This design was run with a modified .lib file in place of the original IHP SG13G2 PDK's. Gate delays, capacitances and power were changed (see the excerpt below), so these are not the results of the original IHP SG13G2. The PDK's .lef, .gds and wire RC files are unchanged.

File: config.mk
export PLATFORM = ihp-sg13g2
export DESIGN_NAME = rr_arbiter_4req
export DESIGN_NICKNAME = d
export VERILOG_FILES = /design/src/rtl/rr_arbiter_4req.sv
export SDC_FILE = /design/constraint.sdc
export NUM_CORES = 1
export LEC_CHECK = 0
export BUFFER_PORTS_ARGS = -buffer_cell sg13g2_buf_4
export CORE_AREA = 22 22 85 88
export DETAILED_ROUTE_END_ITERATION = 12
export DIE_AREA = 0 0 107 110
export LIB_FILES = /design/modified/sg13g2_stdcell_typ_1p20V_25C.lib
export SKIP_LAST_GASP = 1
export SLEW_MARGIN = 30
export SYNTH_ARGS = -nofsm -noshare
export SYNTH_HDL_FRONTEND = slang
export SYNTH_SLANG_ARGS = --single-unit
export TNS_END_PERCENT = 50
File: constraint.sdc
create_clock -name clk -period 0.8 [get_ports clk]
set_clock_uncertainty 0.1 [all_clocks]
set_input_delay 0.16 -clock clk [delete_from_list [all_inputs] [get_ports clk]]
set_output_delay 0.16 -clock clk [all_outputs]
set_load 0.03 [all_outputs]
File: src/rtl/rr_arbiter_4req.sv
// Round-robin arbiter sharing one encoded resource between four requesters.
// A requester keeps its req bit high for as long as it owns the resource; the
// grant is registered, one-hot, and accompanied by its 2-bit binary index.
// After every release, priority rotates to the requester after the last owner.
// Successive grants are always separated by at least one idle cycle.
//
// Optional feature, enabled by defining ARB_TIMEOUT_EN:
//   A hold counter bounds how long an owner may keep the grant while another
//   requester is waiting. The grant is revoked after HOLD_MAX cycles, and
//   preempt pulses for one cycle. Without the macro, preempt is tied to 0.
module rr_arbiter_4req #(
    parameter int unsigned NREQ     = 4,
    parameter int unsigned HOLD_MAX = 8
) (
    input  logic            clk,
    input  logic            rst,
    input  logic [NREQ-1:0] req,
    output logic [NREQ-1:0] gnt,
    output logic [1:0]      gnt_idx,
    output logic            gnt_valid,
    output logic            preempt
);

    // The index width and the rotation arithmetic assume exactly four requesters.
    if (NREQ != 4) begin : g_bad_nreq
        $error("rr_arbiter_4req supports NREQ == 4 only");
    end
    if (HOLD_MAX < 2) begin : g_bad_hold
        $error("rr_arbiter_4req requires HOLD_MAX >= 2");
    end

    typedef enum logic [0:0] {
        StIdle,
        StGrant
    } state_e;

    state_e          r_state;
    state_e          w_state_next;
    logic [1:0]      r_ptr;
    logic [1:0]      w_ptr_next;
    logic [NREQ-1:0] r_gnt;
    logic [NREQ-1:0] w_gnt_next;
    logic [1:0]      r_gnt_idx;
    logic [1:0]      w_gnt_idx_next;
    logic            r_gnt_valid;
    logic            w_gnt_valid_next;

    logic            w_pick_valid;
    logic [1:0]      w_pick_idx;
    logic            w_owner_req;
    logic            w_others_req;

`ifdef ARB_TIMEOUT_EN
    localparam int unsigned HoldW = (HOLD_MAX > 1) ? $clog2(HOLD_MAX) : 1;
    localparam logic [HoldW-1:0] HoldLast = HoldW'(HOLD_MAX - 1);

    logic [HoldW-1:0] r_hold;
    logic [HoldW-1:0] w_hold_next;
    logic             r_preempt;
    logic             w_preempt_next;
`endif

    // Rotating search: the first requester at or after r_ptr (mod 4) wins.
    // Scanning from the far end lets the nearest candidate overwrite the rest.
    always_comb begin
        logic [1:0] cand;
        w_pick_valid = 1'b0;
        w_pick_idx   = r_ptr;
        cand         = r_ptr;
        for (int k = NREQ - 1; k >= 0; k--) begin
            cand = r_ptr + 2'(k);
            if (req[cand]) begin
                w_pick_valid = 1'b1;
                w_pick_idx   = cand;
            end
        end
    end

    // Owner's own request, and whether anyone else is waiting for the resource.
    always_comb begin
        w_owner_req  = req[r_gnt_idx];
        w_others_req = |(req & ~r_gnt);
    end

    // Next-state and next-output logic for the IDLE/GRANT controller.
    always_comb begin
        w_state_next     = r_state;
        w_ptr_next       = r_ptr;
        w_gnt_next       = r_gnt;
        w_gnt_idx_next   = r_gnt_idx;
        w_gnt_valid_next = r_gnt_valid;
`ifdef ARB_TIMEOUT_EN
        w_hold_next      = r_hold;
        w_preempt_next   = 1'b0;
`endif

        unique case (r_state)
            StIdle: begin
                // The pointer only moves on release/preempt, never here.
                if (w_pick_valid) begin
                    w_state_next     = StGrant;
                    w_gnt_next       = NREQ'(1) << w_pick_idx;
                    w_gnt_idx_next   = w_pick_idx;
                    w_gnt_valid_next = 1'b1;
`ifdef ARB_TIMEOUT_EN
                    w_hold_next      = '0;
`endif
                end
            end

            StGrant: begin
                if (!w_owner_req) begin
                    // Release: always pass through IDLE before the next grant.
                    w_state_next     = StIdle;
                    w_gnt_next       = '0;
                    w_gnt_idx_next   = 2'd0;
                    w_gnt_valid_next = 1'b0;
                    w_ptr_next       = r_gnt_idx + 2'd1;
`ifdef ARB_TIMEOUT_EN
                end else if (r_hold == HoldLast && w_others_req) begin
                    // Forced rotation: owner has used its full slot and
                    // someone else is waiting.
                    w_state_next     = StIdle;
                    w_gnt_next       = '0;
                    w_gnt_idx_next   = 2'd0;
                    w_gnt_valid_next = 1'b0;
                    w_ptr_next       = r_gnt_idx + 2'd1;
                    w_preempt_next   = 1'b1;
                end else if (r_hold != HoldLast) begin
                    // Saturate at HoldLast so a lone owner keeps the grant.
                    w_hold_next      = r_hold + HoldW'(1);
`endif
                end
            end

            default: begin
                w_state_next     = StIdle;
                w_gnt_next       = '0;
                w_gnt_idx_next   = 2'd0;
                w_gnt_valid_next = 1'b0;
            end
        endcase
    end

    // State and registered outputs; reset clears everything asynchronously.
    always_ff @(posedge clk or posedge rst) begin
        if (rst) begin
            r_state     <= StIdle;
            r_ptr       <= 2'd0;
            r_gnt       <= '0;
            r_gnt_idx   <= 2'd0;
            r_gnt_valid <= 1'b0;
        end else begin
            r_state     <= w_state_next;
            r_ptr       <= w_ptr_next;
            r_gnt       <= w_gnt_next;
            r_gnt_idx   <= w_gnt_idx_next;
            r_gnt_valid <= w_gnt_valid_next;
        end
    end

`ifdef ARB_TIMEOUT_EN
    // Hold counter and the one-cycle preempt pulse.
    always_ff @(posedge clk or posedge rst) begin
        if (rst) begin
            r_hold    <= '0;
            r_preempt <= 1'b0;
        end else begin
            r_hold    <= w_hold_next;
            r_preempt <= w_preempt_next;
        end
    end

    assign preempt = r_preempt;
`else
    assign preempt = 1'b0;
`endif

    assign gnt       = r_gnt;
    assign gnt_idx   = r_gnt_idx;
    assign gnt_valid = r_gnt_valid;

endmodule

File: ihp-sg13g2_excerpts/config.mk
# From ihp-sg13g2/config.mk (excerpt)
# The design's config.mk overrides what is set with ?=.
export DONT_USE_CELLS += \
sg13g2_lgcp_1 \
sg13g2_sighold \
sg13g2_slgcp_1 \
sg13g2_dfrbp_2
export MIN_ROUTING_LAYER    ?= Metal2
export MAX_ROUTING_LAYER    ?= Metal5
File: ihp-sg13g2_excerpts/tech.lef
# From ihp-sg13g2/lef/sg13g2_tech.lef (excerpt)
LAYER Metal1
  TYPE ROUTING ;
  DIRECTION HORIZONTAL ;
  PITCH 0.42 ;
  WIDTH 0.16 ;
END Metal1
LAYER Metal2
  TYPE ROUTING ;
  DIRECTION VERTICAL ;
  PITCH 0.48 ;
  WIDTH 0.20 ;
END Metal2
LAYER Metal3
  TYPE ROUTING ;
  DIRECTION HORIZONTAL ;
  PITCH 0.42 ;
  WIDTH 0.20 ;
END Metal3
LAYER Metal4
  TYPE ROUTING ;
  DIRECTION VERTICAL ;
  PITCH 0.48 ;
  WIDTH 0.20 ;
END Metal4
LAYER Metal5
  TYPE ROUTING ;
  DIRECTION HORIZONTAL ;
  PITCH 0.42 ;
  WIDTH 0.20 ;
END Metal5
# From ihp-sg13g2/lef/sg13g2_stdcell.lef (excerpt)
SITE CoreSite
  CLASS CORE ;
  SIZE 0.48 BY 3.78 ;
END CoreSite
File: ihp-sg13g2_excerpts/setRC.tcl
# From ihp-sg13g2/setRC.tcl (excerpt)
# Resistance in kohm and capacitance in pF, per um of wire. Final timing uses extracted values instead.
set_layer_rc -layer Metal2 -resistance 2.53519E-03 -capacitance 1.69121E-04
set_layer_rc -layer Metal3 -resistance 1.54329E-03 -capacitance 1.82832E-04
set_layer_rc -layer Metal4 -resistance 6.31424E-04 -capacitance 1.66454E-04
set_layer_rc -layer Metal5 -resistance 6.84051E-04 -capacitance 8.57431E-05
set_wire_rc -signal -resistance 2.07259E-03 -capacitance 1.73072E-04
set_wire_rc -clock -resistance 2.48603E-03 -capacitance 1.44812E-04
File: ihp-sg13g2_excerpts/modified/cells.lib
/* modified .lib (not the original values) */
/* An excerpt, not the whole library; the values are the modified ones that the flow read. It holds,
   for a selection of cell families, the type with the most instances after synthesis (run 1). Some
   cells of the worst setup path after synthesis (run 1) are included. Delay tables are given for
   some arcs of that path, cut to the rows and columns near its slews and loads. Where several
   tables fit an arc's edges, the slowest sets its delay; tables that set no delay on this path are
   left out. Further tables are examples, with their first few index points only. Everything else is
   left out. */
/* /design/modified/sg13g2_stdcell_typ_1p20V_25C.lib (modified) */
library (sg13g2_stdcell_typ_1p20V_25C) {
  delay_model : table_lookup;
  capacitive_load_unit (1,pf);
  leakage_power_unit : "1pW";
  time_unit : "1ns";
  voltage_unit : "1V";
  nom_voltage : 1.2;
  power_lut_template (POWER_7x7ds1) {
    variable_1 : input_transition_time;
    variable_2 : total_output_net_capacitance;
  }
  lu_table_template (TIMING_DELAY_7x7ds1) {
    variable_1 : input_net_transition;
    variable_2 : total_output_net_capacitance;
  }
  power_lut_template (passive_POWER_7x1ds1) {
    variable_1 : input_transition_time;
  }
  cell (sg13g2_a21oi_1) {
    area : 9.072;
    cell_leakage_power : 49.2251;
    pin (Y) {
      direction : "output";
      function : "!((A1*A2)+B1)";
      max_capacitance : 0.3;
      timing () {
        related_pin : "A1";
        timing_sense : negative_unate;
        timing_type : combinational;
        cell_rise (TIMING_DELAY_7x7ds1) {
          index_1 ("0.0186, 0.0966");
          index_2 ("0.001, 0.0234, 0.039");
          values ( \
            "0.0309607, 0.117944, 0.177366", \
            "0.0479475, 0.139367, 0.199069" \
          );
        }
      }
    }
    pin (A1) {
      direction : "input";
      capacitance : 0.00301392;
    }
    pin (A2) {
      direction : "input";
      capacitance : 0.00304949;
    }
    pin (B1) {
      direction : "input";
      capacitance : 0.00287829;
    }
  }
  cell (sg13g2_and3_1) {
    area : 12.7008;
    cell_leakage_power : 52.7983;
    pin (X) {
      direction : "output";
      function : "(A*B*C)";
      max_capacitance : 0.3;
      timing () {
        related_pin : "A";
        timing_sense : positive_unate;
        timing_type : combinational;
        cell_rise (TIMING_DELAY_7x7ds1) {
          index_1 ("0.0186, 0.0966");
          index_2 ("0.001, 0.0234, 0.039");
          values ( \
            "0.0575363, 0.105925, 0.134061", \
            "0.077888, 0.126604, 0.154924" \
          );
        }
      }
    }
    pin (A) {
      direction : "input";
      capacitance : 0.00245965;
    }
    pin (B) {
      direction : "input";
      capacitance : 0.00243898;
    }
    pin (C) {
      direction : "input";
      capacitance : 0.00244681;
    }
  }
  cell (sg13g2_buf_4) {
    area : 14.5152;
    cell_leakage_power : 199.039;
    pin (X) {
      direction : "output";
      function : "A";
      max_capacitance : 1.2;
      timing () {
        related_pin : "A";
        timing_sense : positive_unate;
        timing_type : combinational;
        cell_fall (TIMING_DELAY_7x7ds1) {
          index_1 ("0.0186, 0.0966, 0.174");
          index_2 ("0.001, 0.0936");
          values ( \
            "0.063069, 0.127912", \
            "0.100844, 0.166706", \
            "0.12577, 0.193739" \
          );
        }
      }
    }
    pin (A) {
      direction : "input";
      capacitance : 0.0039613;
    }
  }
  cell (sg13g2_dfrbpq_1) {
    area : 48.9888;
    cell_leakage_power : 250.153;
    pin (Q) {
      direction : "output";
      function : "IQ";
      max_capacitance : 0.3;
      timing () {
        related_pin : "CLK";
        timing_sense : non_unate;
        timing_type : rising_edge;
        cell_rise (TIMING_DELAY_7x7ds1) {
          index_1 ("0.0186, 0.0966");
          index_2 ("0.0234, 0.039, 0.0648");
          values ( \
            "0.210478, 0.251628, 0.319905", \
            "0.246717, 0.287977, 0.355914" \
          );
        }
      }
    }
    pin (CLK) {
      direction : "input";
      capacitance : 0.00240962;
      internal_power () {
        rise_power (passive_POWER_7x1ds1) {
          index_1 ("0.0186, 0.0966, 0.174");
          values ( \
            "0.0119305, 0.0115133, 0.0115419" \
          );
        }
      }
    }
    pin (D) {
      direction : "input";
      capacitance : 0.00123507;
    }
    pin (RESET_B) {
      direction : "input";
      capacitance : 0.00442539;
    }
    ff (IQ,IQN) {
      clear : "RESET_B'";
      clocked_on : "CLK";
      next_state : "D";
    }
  }
  cell (sg13g2_inv_1) {
    area : 5.4432;
    cell_leakage_power : 22.0511;
    pin (Y) {
      direction : "output";
      function : "!(A)";
      max_capacitance : 0.3;
      timing () {
        related_pin : "A";
        timing_sense : negative_unate;
        timing_type : combinational;
        cell_rise (TIMING_DELAY_7x7ds1) {
          index_1 ("0.0186, 0.0966");
          index_2 ("0.001, 0.0234");
          values ( \
            "0.0205647, 0.0848969", \
            "0.0398334, 0.127379" \
          );
        }
      }
    }
    pin (A) {
      direction : "input";
      capacitance : 0.00212191;
    }
  }
  cell (sg13g2_mux4_1) {
    area : 38.1024;
    cell_leakage_power : 176.691;
    pin (X) {
      direction : "output";
      function : "(A0*(!S0*!S1))+(A1*(S0*!S1))+(A2*(!S0*S1))+(A3*(S0*S1))";
      max_capacitance : 0.3;
      timing () {
        related_pin : "S0";
        timing_sense : negative_unate;
        timing_type : combinational;
        when : "(A2 * !A3 * S1)";
        cell_fall (TIMING_DELAY_7x7ds1) {
          index_1 ("0.174, 0.3294, 0.6408");
          index_2 ("0.001, 0.0234");
          values ( \
            "0.181779, 0.23828", \
            "0.207794, 0.26416", \
            "0.246658, 0.303213" \
          );
        }
      }
    }
    pin (A0) {
      direction : "input";
      capacitance : 0.00300499;
    }
    pin (A1) {
      direction : "input";
      capacitance : 0.00298052;
    }
    pin (A2) {
      direction : "input";
      capacitance : 0.00300353;
    }
    pin (A3) {
      direction : "input";
      capacitance : 0.00307023;
    }
    pin (S0) {
      direction : "input";
      capacitance : 0.00890868;
    }
    pin (S1) {
      direction : "input";
      capacitance : 0.00541949;
    }
  }
  cell (sg13g2_nand2b_1) {
    area : 9.072;
    cell_leakage_power : 65.5952;
    pin (Y) {
      direction : "output";
      function : "!(!A_N*B)";
      max_capacitance : 0.3;
      timing () {
        related_pin : "A_N";
        timing_sense : positive_unate;
        timing_type : combinational;
        cell_fall (TIMING_DELAY_7x7ds1) {
          index_1 ("0.0186, 0.0966");
          index_2 ("0.001, 0.0234");
          values ( \
            "0.0457347, 0.115841", \
            "0.0692464, 0.139786" \
          );
        }
      }
      internal_power () {
        related_pin : "B";
        rise_power (POWER_7x7ds1) {
          index_1 ("0.0186, 0.0966");
          index_2 ("0.001, 0.0234, 0.039");
          values ( \
            "0.00272969, 0.00293427, 0.00289926", \
            "0.00253639, 0.00275803, 0.00279031" \
          );
        }
      }
    }
    pin (A_N) {
      direction : "input";
      capacitance : 0.00192827;
    }
    pin (B) {
      direction : "input";
      capacitance : 0.00260182;
    }
  }
  cell (sg13g2_nor2_1) {
    area : 7.2576;
    cell_leakage_power : 61.3634;
    pin (Y) {
      direction : "output";
      function : "!(A+B)";
      max_capacitance : 0.3;
      timing () {
        related_pin : "A";
        timing_sense : negative_unate;
        timing_type : combinational;
        cell_rise (TIMING_DELAY_7x7ds1) {
          index_1 ("0.0186, 0.0966, 0.174");
          index_2 ("0.001, 0.0234, 0.039");
          values ( \
            "0.0348168, 0.143521, 0.218038", \
            "0.0544568, 0.169353, 0.24412", \
            "0.0651284, 0.191893, 0.267614" \
          );
        }
      }
    }
    pin (A) {
      direction : "input";
      capacitance : 0.00325353;
    }
    pin (B) {
      direction : "input";
      capacitance : 0.00312339;
    }
  }
  cell (sg13g2_o21ai_1) {
    area : 9.072;
    cell_leakage_power : 78.5168;
    pin (Y) {
      direction : "output";
      function : "!((A1+A2)*B1)";
      max_capacitance : 0.3;
      timing () {
        related_pin : "A1";
        timing_sense : negative_unate;
        timing_type : combinational;
        cell_rise (TIMING_DELAY_7x7ds1) {
          index_1 ("0.0186, 0.0966, 0.174");
          index_2 ("0.001, 0.0234");
          values ( \
            "0.0661731, 0.221391", \
            "0.0943948, 0.253472", \
            "0.112745, 0.280927" \
          );
        }
      }
      internal_power () {
        related_pin : "B1";
        rise_power (POWER_7x7ds1) {
          index_1 ("0.0186, 0.0966, 0.174");
          index_2 ("0.001, 0.0234, 0.039");
          values ( \
            "0.0025029, 0.00326191, 0.00325064", \
            "0.00227624, 0.00291308, 0.00297067", \
            "0.00249538, 0.00269929, 0.00290081" \
          );
        }
      }
    }
    pin (A1) {
      direction : "input";
      capacitance : 0.00316926;
    }
    pin (A2) {
      direction : "input";
      capacitance : 0.00314016;
    }
    pin (B1) {
      direction : "input";
      capacitance : 0.00301705;
    }
  }
  cell (sg13g2_or2_1) {
    area : 9.072;
    cell_leakage_power : 47.1069;
    pin (X) {
      direction : "output";
      function : "(A+B)";
      max_capacitance : 0.3;
      timing () {
        related_pin : "A";
        timing_sense : positive_unate;
        timing_type : combinational;
        cell_rise (TIMING_DELAY_7x7ds1) {
          index_1 ("0.0186, 0.0966");
          index_2 ("0.001, 0.0234, 0.039");
          values ( \
            "0.0501664, 0.108883, 0.147539", \
            "0.0832421, 0.142425, 0.181127" \
          );
        }
      }
    }
    pin (A) {
      direction : "input";
      capacitance : 0.0017775;
    }
    pin (B) {
      direction : "input";
      capacitance : 0.00165393;
    }
  }
  cell (sg13g2_tielo) {
    area : 7.2576;
    cell_leakage_power : 30.081;
    pin (L_LO) {
      direction : "output";
      function : "0";
    }
  }
  cell (sg13g2_xnor2_1) {
    area : 14.5152;
    cell_leakage_power : 79.8545;
    pin (Y) {
      direction : "output";
      function : "!(A^B)";
      max_capacitance : 0.3;
      timing () {
        related_pin : "A";
        timing_sense : non_unate;
        timing_type : combinational;
        cell_rise (TIMING_DELAY_7x7ds1) {
          index_1 ("0.0186, 0.0966, 0.174");
          index_2 ("0.001, 0.0234, 0.039");
          values ( \
            "0.0407971, 0.139811, 0.20726", \
            "0.0614534, 0.163937, 0.231659", \
            "0.0742854, 0.184775, 0.253082" \
          );
        }
      }
    }
    pin (A) {
      direction : "input";
      capacitance : 0.00489096;
    }
    pin (B) {
      direction : "input";
      capacitance : 0.00442683;
    }
  }
}
# results with the modified .lib
* After elaboration in Yosys (flattened, before gate mapping)
Cells that the tools add are included.
** Storage, ports and cells
- Output and inout port bits :: 8
- Flip-flop bits (word level) :: 10
** Operators by class
- Shift-type cells :: 1
- Reduce and logical (&&, ||, !) cells :: 2
- Magnitude comparators :: 5
- Add/sub/neg operators :: 4
- Eq/ne operators :: 2
- Multiplexer cells :: 30
- Bitwise gates (word level) :: 2
** Operators by type and width (count)
- 2-bit by 3-bit < comparator with 1-bit output, second input constant :: 5
- 1-bit 2-to-1 mux :: 13
- 2-bit 2-to-1 mux :: 6
- 1-bit binary-select mux with 2-bit select :: 5
- 4-bit 2-to-1 mux :: 2
- 4-bit case mux with 2 select lines :: 1
- 2-bit by 1-bit adder with 2-bit output, second input constant :: 2
- 2-bit adder, second input constant :: 2
- 2-bit != test, second input constant :: 2
- 1-bit case mux with 2 select lines :: 2
- 2-bit case mux with 2 select lines :: 1
- 2-bit AND reduction :: 2
- 1-bit by 2-bit << shifter with 4-bit output, first input constant :: 1
- 1-bit inverter :: 2

* Longest topological paths before layout
Gate-level depths: netlist (run 1).
- Depth after elaboration :: 10
- Mapped depth :: 5
- Depth with buffers taken out :: 5

* Least setup slack after synthesis (run 1)
OpenSTA, ideal clock, no wires.
- Kind :: register to register
- Start point :: register r_gnt_idx[1], in the netlist gnt_idx[1]
- End point :: register r_ptr[1]
- Path slack :: -0.110 ns
- Clock period less this slack :: 0.910 ns
- Arrival time :: 0.690 ns
- Stages on the path, launching flop included :: 5
- Setup time :: 0.120 ns
- Cells stage by stage :: dfrbpq_1 mux4_1 nand2b_1 buf_4 o21ai_1
** Between the ends
- Longest elaborated chain between the ends :: 4
- Elaborated cells on any way between the ends :: 5
- Classes of those cells :: 1 x add/sub; 2 x mux; 1 x bitwise; 1 x reduce/logical
** RTL lines
- from (decl) :: RTL line 43 : logic [1:0] r_gnt_idx;
- from (signal assigned) :: RTL line 157 : r_gnt_idx <= w_gnt_idx_next;
- 1-bit binary-select mux with 2-bit select :: RTL line 81 : w_owner_req = req[r_gnt_idx];
- 1-bit 2-to-1 mux (implied by the code) :: RTL line 81
- 1-bit inverter (no source line)
- 2-bit AND reduction (no source line)
- to (signal assigned) :: RTL line 155 : r_ptr <= w_ptr_next;
- to (decl) :: RTL line 39 : logic [1:0] r_ptr;
Parallel ways exist; a longest one is shown, timed or not. The select of a mux whose other input is x is not followed.
A chain may end at the register's enable or synchronous reset.

* Worst setup path in the final report (run 1)
- Start point :: register r_gnt_idx[0], in the netlist gnt_idx[0]
- End point :: output gnt_idx[0]
** RTL lines
- to (decl) :: RTL line 19 : output logic [1:0] gnt_idx,
No word-level cell between the ends.

* The excerpt's cells in the synthesized netlist (run 1)
** Instances and area
- dfrbpq_1 :: count 10, total area 489.9 um^2
- nand2b_1 :: count 7, total area 63.5 um^2
- o21ai_1 :: count 7, total area 63.5 um^2
- a21oi_1 :: count 5, total area 45.4 um^2
- inv_1 :: count 5, total area 27.2 um^2
- nor2_1 :: count 3, total area 21.8 um^2
- or2_1 :: count 2, total area 18.1 um^2
- mux4_1 :: count 1, total area 38.1 um^2
- buf_4 :: count 1, total area 14.5 um^2
- xnor2_1 :: count 1, total area 14.5 um^2
- and3_1 :: count 1, total area 12.7 um^2
- tielo :: count 1, total area 7.3 um^2
- other types (9) :: count 20, total area 201.4 um^2
- total :: count 64, total area 1017.9 um^2

* Worst setup path after synthesis (run 1), arc by arc
OpenSTA, ideal clock, no wires.
** Start of the path
- Kind :: register to register
- Launch clock arrival :: 0.0000 ns
** Arc by arc
- dfrbpq_1 :: timing arc CLK -> Q, edges rise -> rise, slew at the input 0.0000 ns, load capacitance 0.0475 pF, arc delay 0.2655 ns
- mux4_1 :: timing arc S0 -> X, edges rise -> fall, slew at the input 0.1897 ns, load capacitance 0.0047 pF, arc delay 0.1937 ns
- nand2b_1 :: timing arc A_N -> Y, edges fall -> fall, slew at the input 0.0320 ns, load capacitance 0.0062 pF, arc delay 0.0660 ns
- buf_4 :: timing arc A -> X, edges fall -> fall, slew at the input 0.0388 ns, load capacitance 0.0262 pF, arc delay 0.0905 ns
- o21ai_1 :: timing arc A1 -> Y, edges fall -> rise, slew at the input 0.0356 ns, load capacitance 0.0012 pF, arc delay 0.0739 ns
** At the end point
- Arrival time :: 0.6897 ns
- Data required time :: 0.5801 ns
- Path slack :: -0.1096 ns

# results with the modified .lib
==> impl_metrics.yaml, run 1 <==
worst_setup_path:
  path_max_fanout: 4
  r2r_end: "r_ptr[1]"
  critPathKind: "reg2out"
  r2r_setup_slack_ps: -50
  cp-start-kind: "flop"
  r2r_start: "gnt_idx[1]"
  cp.required_ps: 540
  arrival_ps: 590
  end_kind: "output port"
  rr_worst_depth: 4
power_and_ir_drop:
  power_switching_w: 0.000687
  seqPwrFrac_pct: 41.5
  ir_worst_vdd_uv: 11200
  internal_power_w: 0.00213
  power_switching_share_pct: 24.4
  p_per_area_nw_per_um2: 2070
  p_comb_share_pct: 49.7
  clkPwrFrac_pct: 8.8
  p_leak_nw: 89.3
place:
  dpl.cell_count: 86
  dpl.hpwl_microns: 1580
  portBuffers: 12
  place_congestion: 0.458
floorplanning:
  dieArea_sq_um: 11800
  core_sq_um: 4040
  start_util_pct: 25.2
  die_width_microns: 107
  dieHeight_microns: 110
  io_pins: 14
  tap_cells: 0
  fp-row-count: 17
global_routing:
  first_global_vias: 515
  grtUsagemetal4_pct: 0
  grtUsagemetal2_pct: 7.23
  grt_busiest_layer: "Metal2"
  grt_max_degree: 9
  overflow: 0
  gr-usage-metal3_pct: 3.38
  grt_pass1_wl_microns: 3160
  antenna_found_initial: 0
  grtUsageTotal_pct: 2.54
outcome:
  outcome: "finished with violations"
  violations: "negative setup slack"
layout:
  regArea_sq_um: 495
  layoutNonFillerInstCount: 92
  multiInputGateArea_sq_um: 468
  fin_nets: 99
  fillCellCount: 290
  n_antenna_cell: 0
  final_common_cell: "buf_4"
  areaGrowthSynthToFinish_pct: 33.5
  layout_common_cells: "buf_4 (13), buf_1 (10), o21ai_1 (7), dfrbpq_1 (7)"
  drive_gt1_share_pct: 28.3
routing:
  drc: 0
  postRouteAntennaNets: 0
  wl_per_cell_microns: 22.0
  drtPass1Iterations: 4
  vias_per_cell: 5.48
  totalWireLength_microns: 2020
  drtIter0Drc: 29
  dr_total_vias: 504
clock_tree:
  h-tree-depth: 1
  cts_buffer_depth: 2
  cts_sinks: 10
  cts_tree: "built"
  clk_pin_slew_ps: 60
  cts-buffers-inserted: 3
  cts_root_buf: "buf_2"
  clock_latency_ps: 170
yosys:
  syn_avg_cell_area_sq_um: 15.9
  synth_cells: 64
  ys_seq_elements: 10
  seq_area_frac_synth_pct: 48.1
  yosys_warnings: 1
  synth_nets: 70
  syn_area_sq_um: 1020
  yosys.cell_types.count: 21
timing:
  whs_ps: 130
  setup_violations: 10
  slew_headroom_pct: 92.9
  slew_violations: 0
  layout_worst_path_cycle_share_pct: 107
  setup_ws_ps: -54.6
  hold_viol_final: 0
  clock.fmax_ghz: 1.17
  drv_fanout: 0
  tightest_slew_ps: 179
  rsz0062_at_grt: "yes"
  finalCriticalPeriod_ps: 855
run:
  maxCapViolCount: 0
worst_hold_path:
  min_path_type: "in2async"
logic make-up after synthesis:
group	share of synthesized area (%)
AND/OR/NAND/NOR	23.2
AO/OA/AOI/OAI	17.1
flip-flops	48.1
buffers and inverters	5.70
XOR/XNOR	1.43
multiplexers	3.74
other	0.713
registers in the layout (all words and copies together) (netlist names):
register / flops
r_ptr: 2
gnt: 4
r_state: 1
gnt_valid: 1
gnt_idx: 2
how the worst max path moves through the flow:
| stage | startpoint | end | slack [ps] | cells past startpoint |
|---|---|---|---|---|
| after global routing | r_ptr[1] | gnt[1] | -120 | 5 |
| after floorplan | gnt_idx[1] | r_ptr[1] | -40 | 4 |
| after detailed placement | req[0] | gnt[1] | -110 | 6 |
| final | gnt_idx[0] | gnt_idx[0] | -50 | 2 |
| after CTS | gnt_idx[1] | gnt_valid | -70 | 5 |
| after global placement | req[3] | gnt_valid | -90 | 6 |
what timing repair did:
item                                    4_1_cts  5_1_grt
hold buffers                                  0        0
setup buffers                                 2        0
resized for setup                             3        3
pin swaps                                     3        3
hold endpoints to repair                      0        0
endpoints found under the setup margin       11       11
synth_stat cells (all sizes together):
cell type   n  area share, %
a21o        4            5.0
a21oi       5            4.5
a221oi      1            1.4
and3        1            1.2
buf         3            3.0
dfrbpq     10             48
inv         5            2.7
mux4        1            3.7
nand2       3            2.1
nand2b      7            6.2
nand3       6            5.3
nor2        3            2.1
nor2b       1           0.89
nor3        3            3.4
o21ai       7            6.2
or2         2            1.8
tielo       1           0.71
xnor2       1            1.4
through the flow:
stage / setup WS (ps) / TNS (ps) / instance area, sq um / total power [W] / util, %
finish: -54.6 / -330 / 1360 / 0.00281 / 33.6
CTS: -66.8 / -538 / 1350 / 0.00281 / 33.4
detailed placement: -110 / -736 / 1300 / 0.00251 / 32.1
global placement: -88.2 / -661 / 1300 / 0.00250 / 32.1
floorplan: -43.9 / -259 / 1020 / 0.00185 / -
global route: -121 / -906 / 1360 / 0.00295 / 33.6
layer usage:
layer	vias to the layer above	wire length [microns]
Metal2	216	1210
Metal4	0	19
Metal3	4	793
Metal5	-	0
Metal1	284	-
final cells by class:
type,count,share of cell area [%]
sequential,10,36.4
tie,1,0.534
clock inverter,1,0.401
inverter,5,2.14
multi-input combinational,45,34.4
clock buffer,3,2.00
timing repair buffer,27,24.0
worst max-delay path, stage by stage, from the launching register on:
cell and delay (ps):
dfrbpq_1 200, buf_2 110, buf_4 120
power by group through the flow:
stage               Combinational [W]  Sequential (W)  Clock, W
global route                  0.00149         0.00119  0.000273
detailed placement            0.00134         0.00117         0
finish                        0.00140         0.00117  0.000249
global placement              0.00133         0.00117         0
floorplan                    0.000553         0.00130         0
CTS                           0.00140         0.00116  0.000254
Power figures use the tool's default switching activity.
==> run 2: changes to the inputs <==
--- a/config.mk
+++ b/config.mk
@@ -10,6 +10,7 @@
 export DETAILED_ROUTE_END_ITERATION = 12
 export DIE_AREA = 0 0 107 110
 export LIB_FILES = /design/modified/sg13g2_stdcell_typ_1p20V_25C.lib
+export RECOVER_POWER = 50
 export SKIP_LAST_GASP = 1
 export SLEW_MARGIN = 30
 export SYNTH_ARGS = -nofsm -noshare
# results with the modified .lib
==> run 2 against run 1 <==
  * The flow still finishes with violations (negative setup slack)
  * Fmax barely moved
  * Setup slack is essentially flat
  * Utilization fell by 0.18 points
  * Sequential power about the same
  * Clock power about the same
  * Register-to-register slack about the same
  * Cell area fell by 0.53%
  * Die area unchanged
  * Non-clock buffer count is the same
  * Via count decreased by 0.40%
  * Critical endpoint unchanged
==> impl_metrics.yaml, run 2 (same netlist as run 1, synthesis figures left out) <==
routing:
  drc: 0
  postRouteAntennaNets: 0
  drtPass1Iterations: 4
  totalWireLength_microns: 2020
  dr_total_vias: 502
  drtIter0Drc: 30
  vias_per_cell: 5.46
  wl_per_cell_microns: 22.0
layout:
  utilization_pct: 33.5
  regArea_sq_um: 495
  layoutNonFillerInstCount: 92
  final_cell_area_sq_um: 1350
  multiInputGateArea_sq_um: 468
  areaGrowthSynthToFinish_pct: 32.8
  fin_nets: 99
  n_antenna_cell: 0
  drive_gt1_share_pct: 26.1
  fillCellCount: 291
  layout_common_cells: "buf_4 (11), buf_1 (11), o21ai_1 (7), dfrbpq_1 (7)"
  largest_register_ffs: 4
timing:
  setup_violations: 10
  slew_violations: 0
  drv_fanout: 0
  finalCriticalPeriod_ps: 855
  rsz0062_at_grt: "yes"
  clock.fmax_ghz: 1.17
  tightest_slew_ps: 208
  setup_ws_ps: -54.6
  hold_viol_final: 0
  layout_worst_path_cycle_share_pct: 107
  whs_ps: 159
  slew_headroom_pct: 91.7
worst_setup_path:
  path_cells: "buf_2 -> buf_4"
  cp.required_ps: 540
  path_max_fanout: 4
  critPathKind: "reg2out"
  end_kind: "output port"
  cp-start-kind: "flop"
  critPathSlowestCell: "dfrbpq_1"
  arrival_ps: 590
  crit_path_max_incr_delay_ps: 200
place:
  place_congestion: 0.458
  place_area_sq_um: 1300
  dpl.hpwl_microns: 1580
  pre_cts_ws_ps: -110
  portBuffers: 12
  dpl.cell_count: 86
outcome:
  violations: "negative setup slack"
  outcome: "finished with violations"
floorplanning:
  fp-row-count: 17
  tap_cells: 0
  start_util_pct: 25.2
  dieArea_sq_um: 11800
  dieHeight_microns: 110
  io_pins: 14
  die_width_microns: 107
  core_sq_um: 4040
clock_tree:
  h-tree-depth: 1
  clk_pin_slew_ps: 60
  cts_sinks: 10
  cts_buffer_depth: 2
  clock_latency_ps: 170
  cts_root_buf: "buf_2"
  cts_tree: "built"
  cts-buffers-inserted: 3
power_and_ir_drop:
  p_per_area_nw_per_um2: 2080
  ir_worst_vdd_uv: 10700
  p_leak_nw: 89.2
global_routing:
  first_global_vias: 515
  grt_max_degree: 9
  grt_pass1_wl_microns: 3160
  grtUsageTotal_pct: 2.54
  antenna_found_initial: 0
  overflow: 0
run:
  maxCapViolCount: 0
worst_hold_path:
  min_path_type: "reg2reg"
run 2: changes by cell type in the layout (fill, tap and decap cells not counted):
cell           before  now
dlygate4sd2_1       0    1
buf_4              13   11
buf_1              10   11
run 2: per-layer routing:
layer	vias up	share of wire [%]	global-route usage [%]	wire length (microns)
Metal1	283	-	-	-
Metal5	-	0	0	0
Metal2	215	60	7.23	1210
Metal3	4	39	3.38	793
Metal4	0	0.94	0	19
run 2: per-stage QoR:
step	setup TNS [ps]	total power (W)
2_1_floorplan	-259	0.00185
3_3_place_gp	-661	0.00250
3_5_place_dp	-736	0.00251
4_1_cts	-538	0.00281
5_1_grt	-906	0.00295
6_report	-329	0.00281
run 2: layout make-up:
cell class                      count  share of cell area [%]
Clock buffer                        3                    2.01
Inverter                            5                    2.15
Tie cell                            1                   0.537
Timing Repair Buffer               27                    23.6
Sequential cell                    10                    36.6
Multi-Input combinational cell     45                    34.6
Clock inverter                      1                   0.403
run 2: what timing repair did:
action                     CTS  global route
hold buffers                 0             0
gates resized for setup      3             3
cloned                       0             0
pin swaps                    3             3
setup buffers                2             0
setup endpoints to repair   11            11
run 2: report_power, final:
group | switching, W | internal (W)
clock network | 0.0000996 | 0.000149
registers | 0.0000922 | 0.00108
logic | 0.000495 | 0.000899
run 2: worst paths after layout:
path,start,end,slack (ps),depth (start not counted)
worst max-delay path,gnt_idx[0],gnt_idx[0],-50,2
worst min-delay path,gnt[3],gnt[3],160,2
worst max register to register,gnt_idx[1],r_ptr[1],-50,4
worst min register to register,gnt[3],gnt[3],160,2
max in group asynchronous,rst,r_state,70,3
min in group asynchronous,rst,gnt_valid,260,2
run 2: critical path, delay by kind of cell, from the launching register on:
family / cells / cell delay (ps)
flip-flops: 1 / 200
buffers and inverters: 2 / 230
==> run 3: changes to the inputs <==
--- a/config.mk
+++ b/config.mk
@@ -5,10 +5,10 @@
 export SDC_FILE = /design/constraint.sdc
 export NUM_CORES = 1
 export LEC_CHECK = 0
-export BUFFER_PORTS_ARGS = -buffer_cell sg13g2_buf_4
 export CORE_AREA = 22 22 85 88
 export DETAILED_ROUTE_END_ITERATION = 12
 export DIE_AREA = 0 0 107 110
+export DONT_BUFFER_PORTS = 1
 export LIB_FILES = /design/modified/sg13g2_stdcell_typ_1p20V_25C.lib
 export RECOVER_POWER = 50
 export SKIP_LAST_GASP = 1
# results with the modified .lib
==> run 3 against run 2 <==
  * The flow still finishes with violations (negative setup slack)
  * Global-route usage down 0.13 points
  * Final cell count down 13%
  * Combinational power down 28%
  * Utilization down 4.6 points
  * Via count down 1.4%
  * Non-clock buffer count down 12
  * Sequential share of layout area up 5.7 points
  * Register-to-register slack about the same
  * Clock power about the same
==> impl_metrics.yaml, run 3 (same netlist as run 1, synthesis figures left out) <==
outcome:
  outcome: "finished with violations"
  violations: "negative setup slack"
timing:
  drv_fanout: 0
  setup_tns_ps: -264
  clock.fmax_ghz: 1.17
  finalCriticalPeriod_ps: 857
  hold_viol_final: 0
  rsz0062_at_grt: "yes"
  slew_headroom_pct: 92.7
  layout_worst_path_cycle_share_pct: 107
  slew_violations: 0
  tightest_slew_ps: 184
  setup_ws_ps: -56.6
  setup_violations: 8
routing:
  drt-metal2-wl_microns: 1130
  dr_wl_metal3_microns: 813
  drc: 0
  dr_total_vias: 495
  drtPass1Iterations: 4
  drtIter0Drc: 62
  totalWireLength_microns: 2000
  vias_per_cell: 6.19
  wl_per_cell_microns: 25.0
  metal4_wirelength_microns: 54
  postRouteAntennaNets: 0
place:
  place_congestion: 0.466
  pre_cts_ws_ps: -67.6
  portBuffers: 0
  place_area_sq_um: 1120
  dpl.hpwl_microns: 1600
floorplanning:
  dieHeight_microns: 110
  io_pins: 14
  dieArea_sq_um: 11800
  fp-row-count: 17
  core_sq_um: 4040
  tap_cells: 0
  start_util_pct: 25.2
  die_width_microns: 107
global_routing:
  antenna_found_initial: 0
  first_global_vias: 480
  grt_pass1_wl_microns: 3050
  grt_max_degree: 9
  overflow: 0
  grtUsageTotal_pct: 2.42
layout:
  drive_gt1_share_pct: 15.0
  utilization_pct: 28.9
  areaGrowthSynthToFinish_pct: 14.6
  n_antenna_cell: 0
  final_cell_area_sq_um: 1170
  layout_common_cells: "buf_1 (12), dfrbpq_1 (8), o21ai_1 (7)"
  final_common_cell: "buf_1"
  largest_register_ffs: 4
  fin_nets: 87
power_and_ir_drop:
  p_comb_share_pct: 40.5
  p_total_w: 0.00247
  ir_worst_vdd_uv: 6080
  seqPwrFrac_pct: 49.5
  internal_power_w: 0.00182
  power_switching_share_pct: 26.6
  p_per_area_nw_per_um2: 2120
  power_switching_w: 0.000657
  clkPwrFrac_pct: 10.0
  p_leak_nw: 94.8
clock_tree:
  clk_pin_slew_ps: 60
  h-tree-depth: 1
  cts_sinks: 10
  clock_latency_ps: 160
  cts_tree: "built"
  cts_buffer_depth: 2
  ctsHoldBuffers: 0
  cts_root_buf: "buf_2"
  cts-buffers-inserted: 3
worst_hold_path:
  min_path_type: "in2reg"
worst_setup_path:
  arrival_ps: 800
  end_kind: "flop"
  cp.required_ps: 740
  cp-start-kind: "flop"
  path_max_fanout: 5
  critPathKind: "reg2reg"
run:
  maxCapViolCount: 0
==> run 3: cell types whose count changed in the layout (fill, tap and decap cells not counted), sizes merged <==
cell         before  now
buf              29   18
dlygate4sd2       1    0
==> run 3: timing repair <==
item	CTS	global route
gates resized for setup	2	3
setup buffers	1	0
pin swaps	2	2
setup endpoints to repair	10	12
==> run 3: worst max-delay path: stages (launching register included) <==
cell	delay (ps)
dfrbpq_2	200
nand2b_1	50
o21ai_1	50
a221oi_1	160
nand2b_1	70
o21ai_1	90
==> run 3: power groups by stage <==
stage / clock [W] / sequential, W / combinational [W]
after detailed placement: 0 / 0.00124 / 0.000967
after CTS: 0.000252 / 0.00123 / 0.00100
final: 0.000247 / 0.00122 / 0.00100
after floorplan: 0 / 0.00130 / 0.000553
after global routing: 0.000272 / 0.00124 / 0.00109
after global placement: 0 / 0.00124 / 0.000968
==> run 3: layout make-up <==
class,count,area [sq um]
fillers,286,2870
flip-flops and latches,10,494
multi-input cells,45,475
repair buffers,15,129
inverters,5,29.0
clock buffers,3,27.2
tie cells,1,7.26
clock inverters,1,5.44
==> run 3: path summary, 6_finish.rpt <==
kind                              end     start  slack (ps)  depth (start not counted)
setup / recovery               gnt[1]  r_ptr[1]         -60                          5
hold / removal                 gnt[3]    req[1]         110                          4
setup reg to reg               gnt[1]  r_ptr[1]         -60                          5
hold reg to reg                gnt[2]    gnt[2]         180                          2
max in group asynchronous    r_ptr[0]       rst         290                          2
min in group asynchronous  gnt_idx[1]       rst         130                          1
==> run 3: routing by layer <==
| layer | part of all wire [%] | global-route usage, % |
|---|---|---|
| Metal2 | 56 | 6.58 |
| Metal3 | 41 | 3.44 |
| Metal4 | 2.7 | 0 |
| Metal5 | 0.15 | 0 |
==> run 3: stage by stage <==
step,std cells,hold slack [ps]
after floorplan,64,150
after CTS,80,117
after global routing,80,121
final,80,107
after detailed placement,75,161
after global placement,75,154
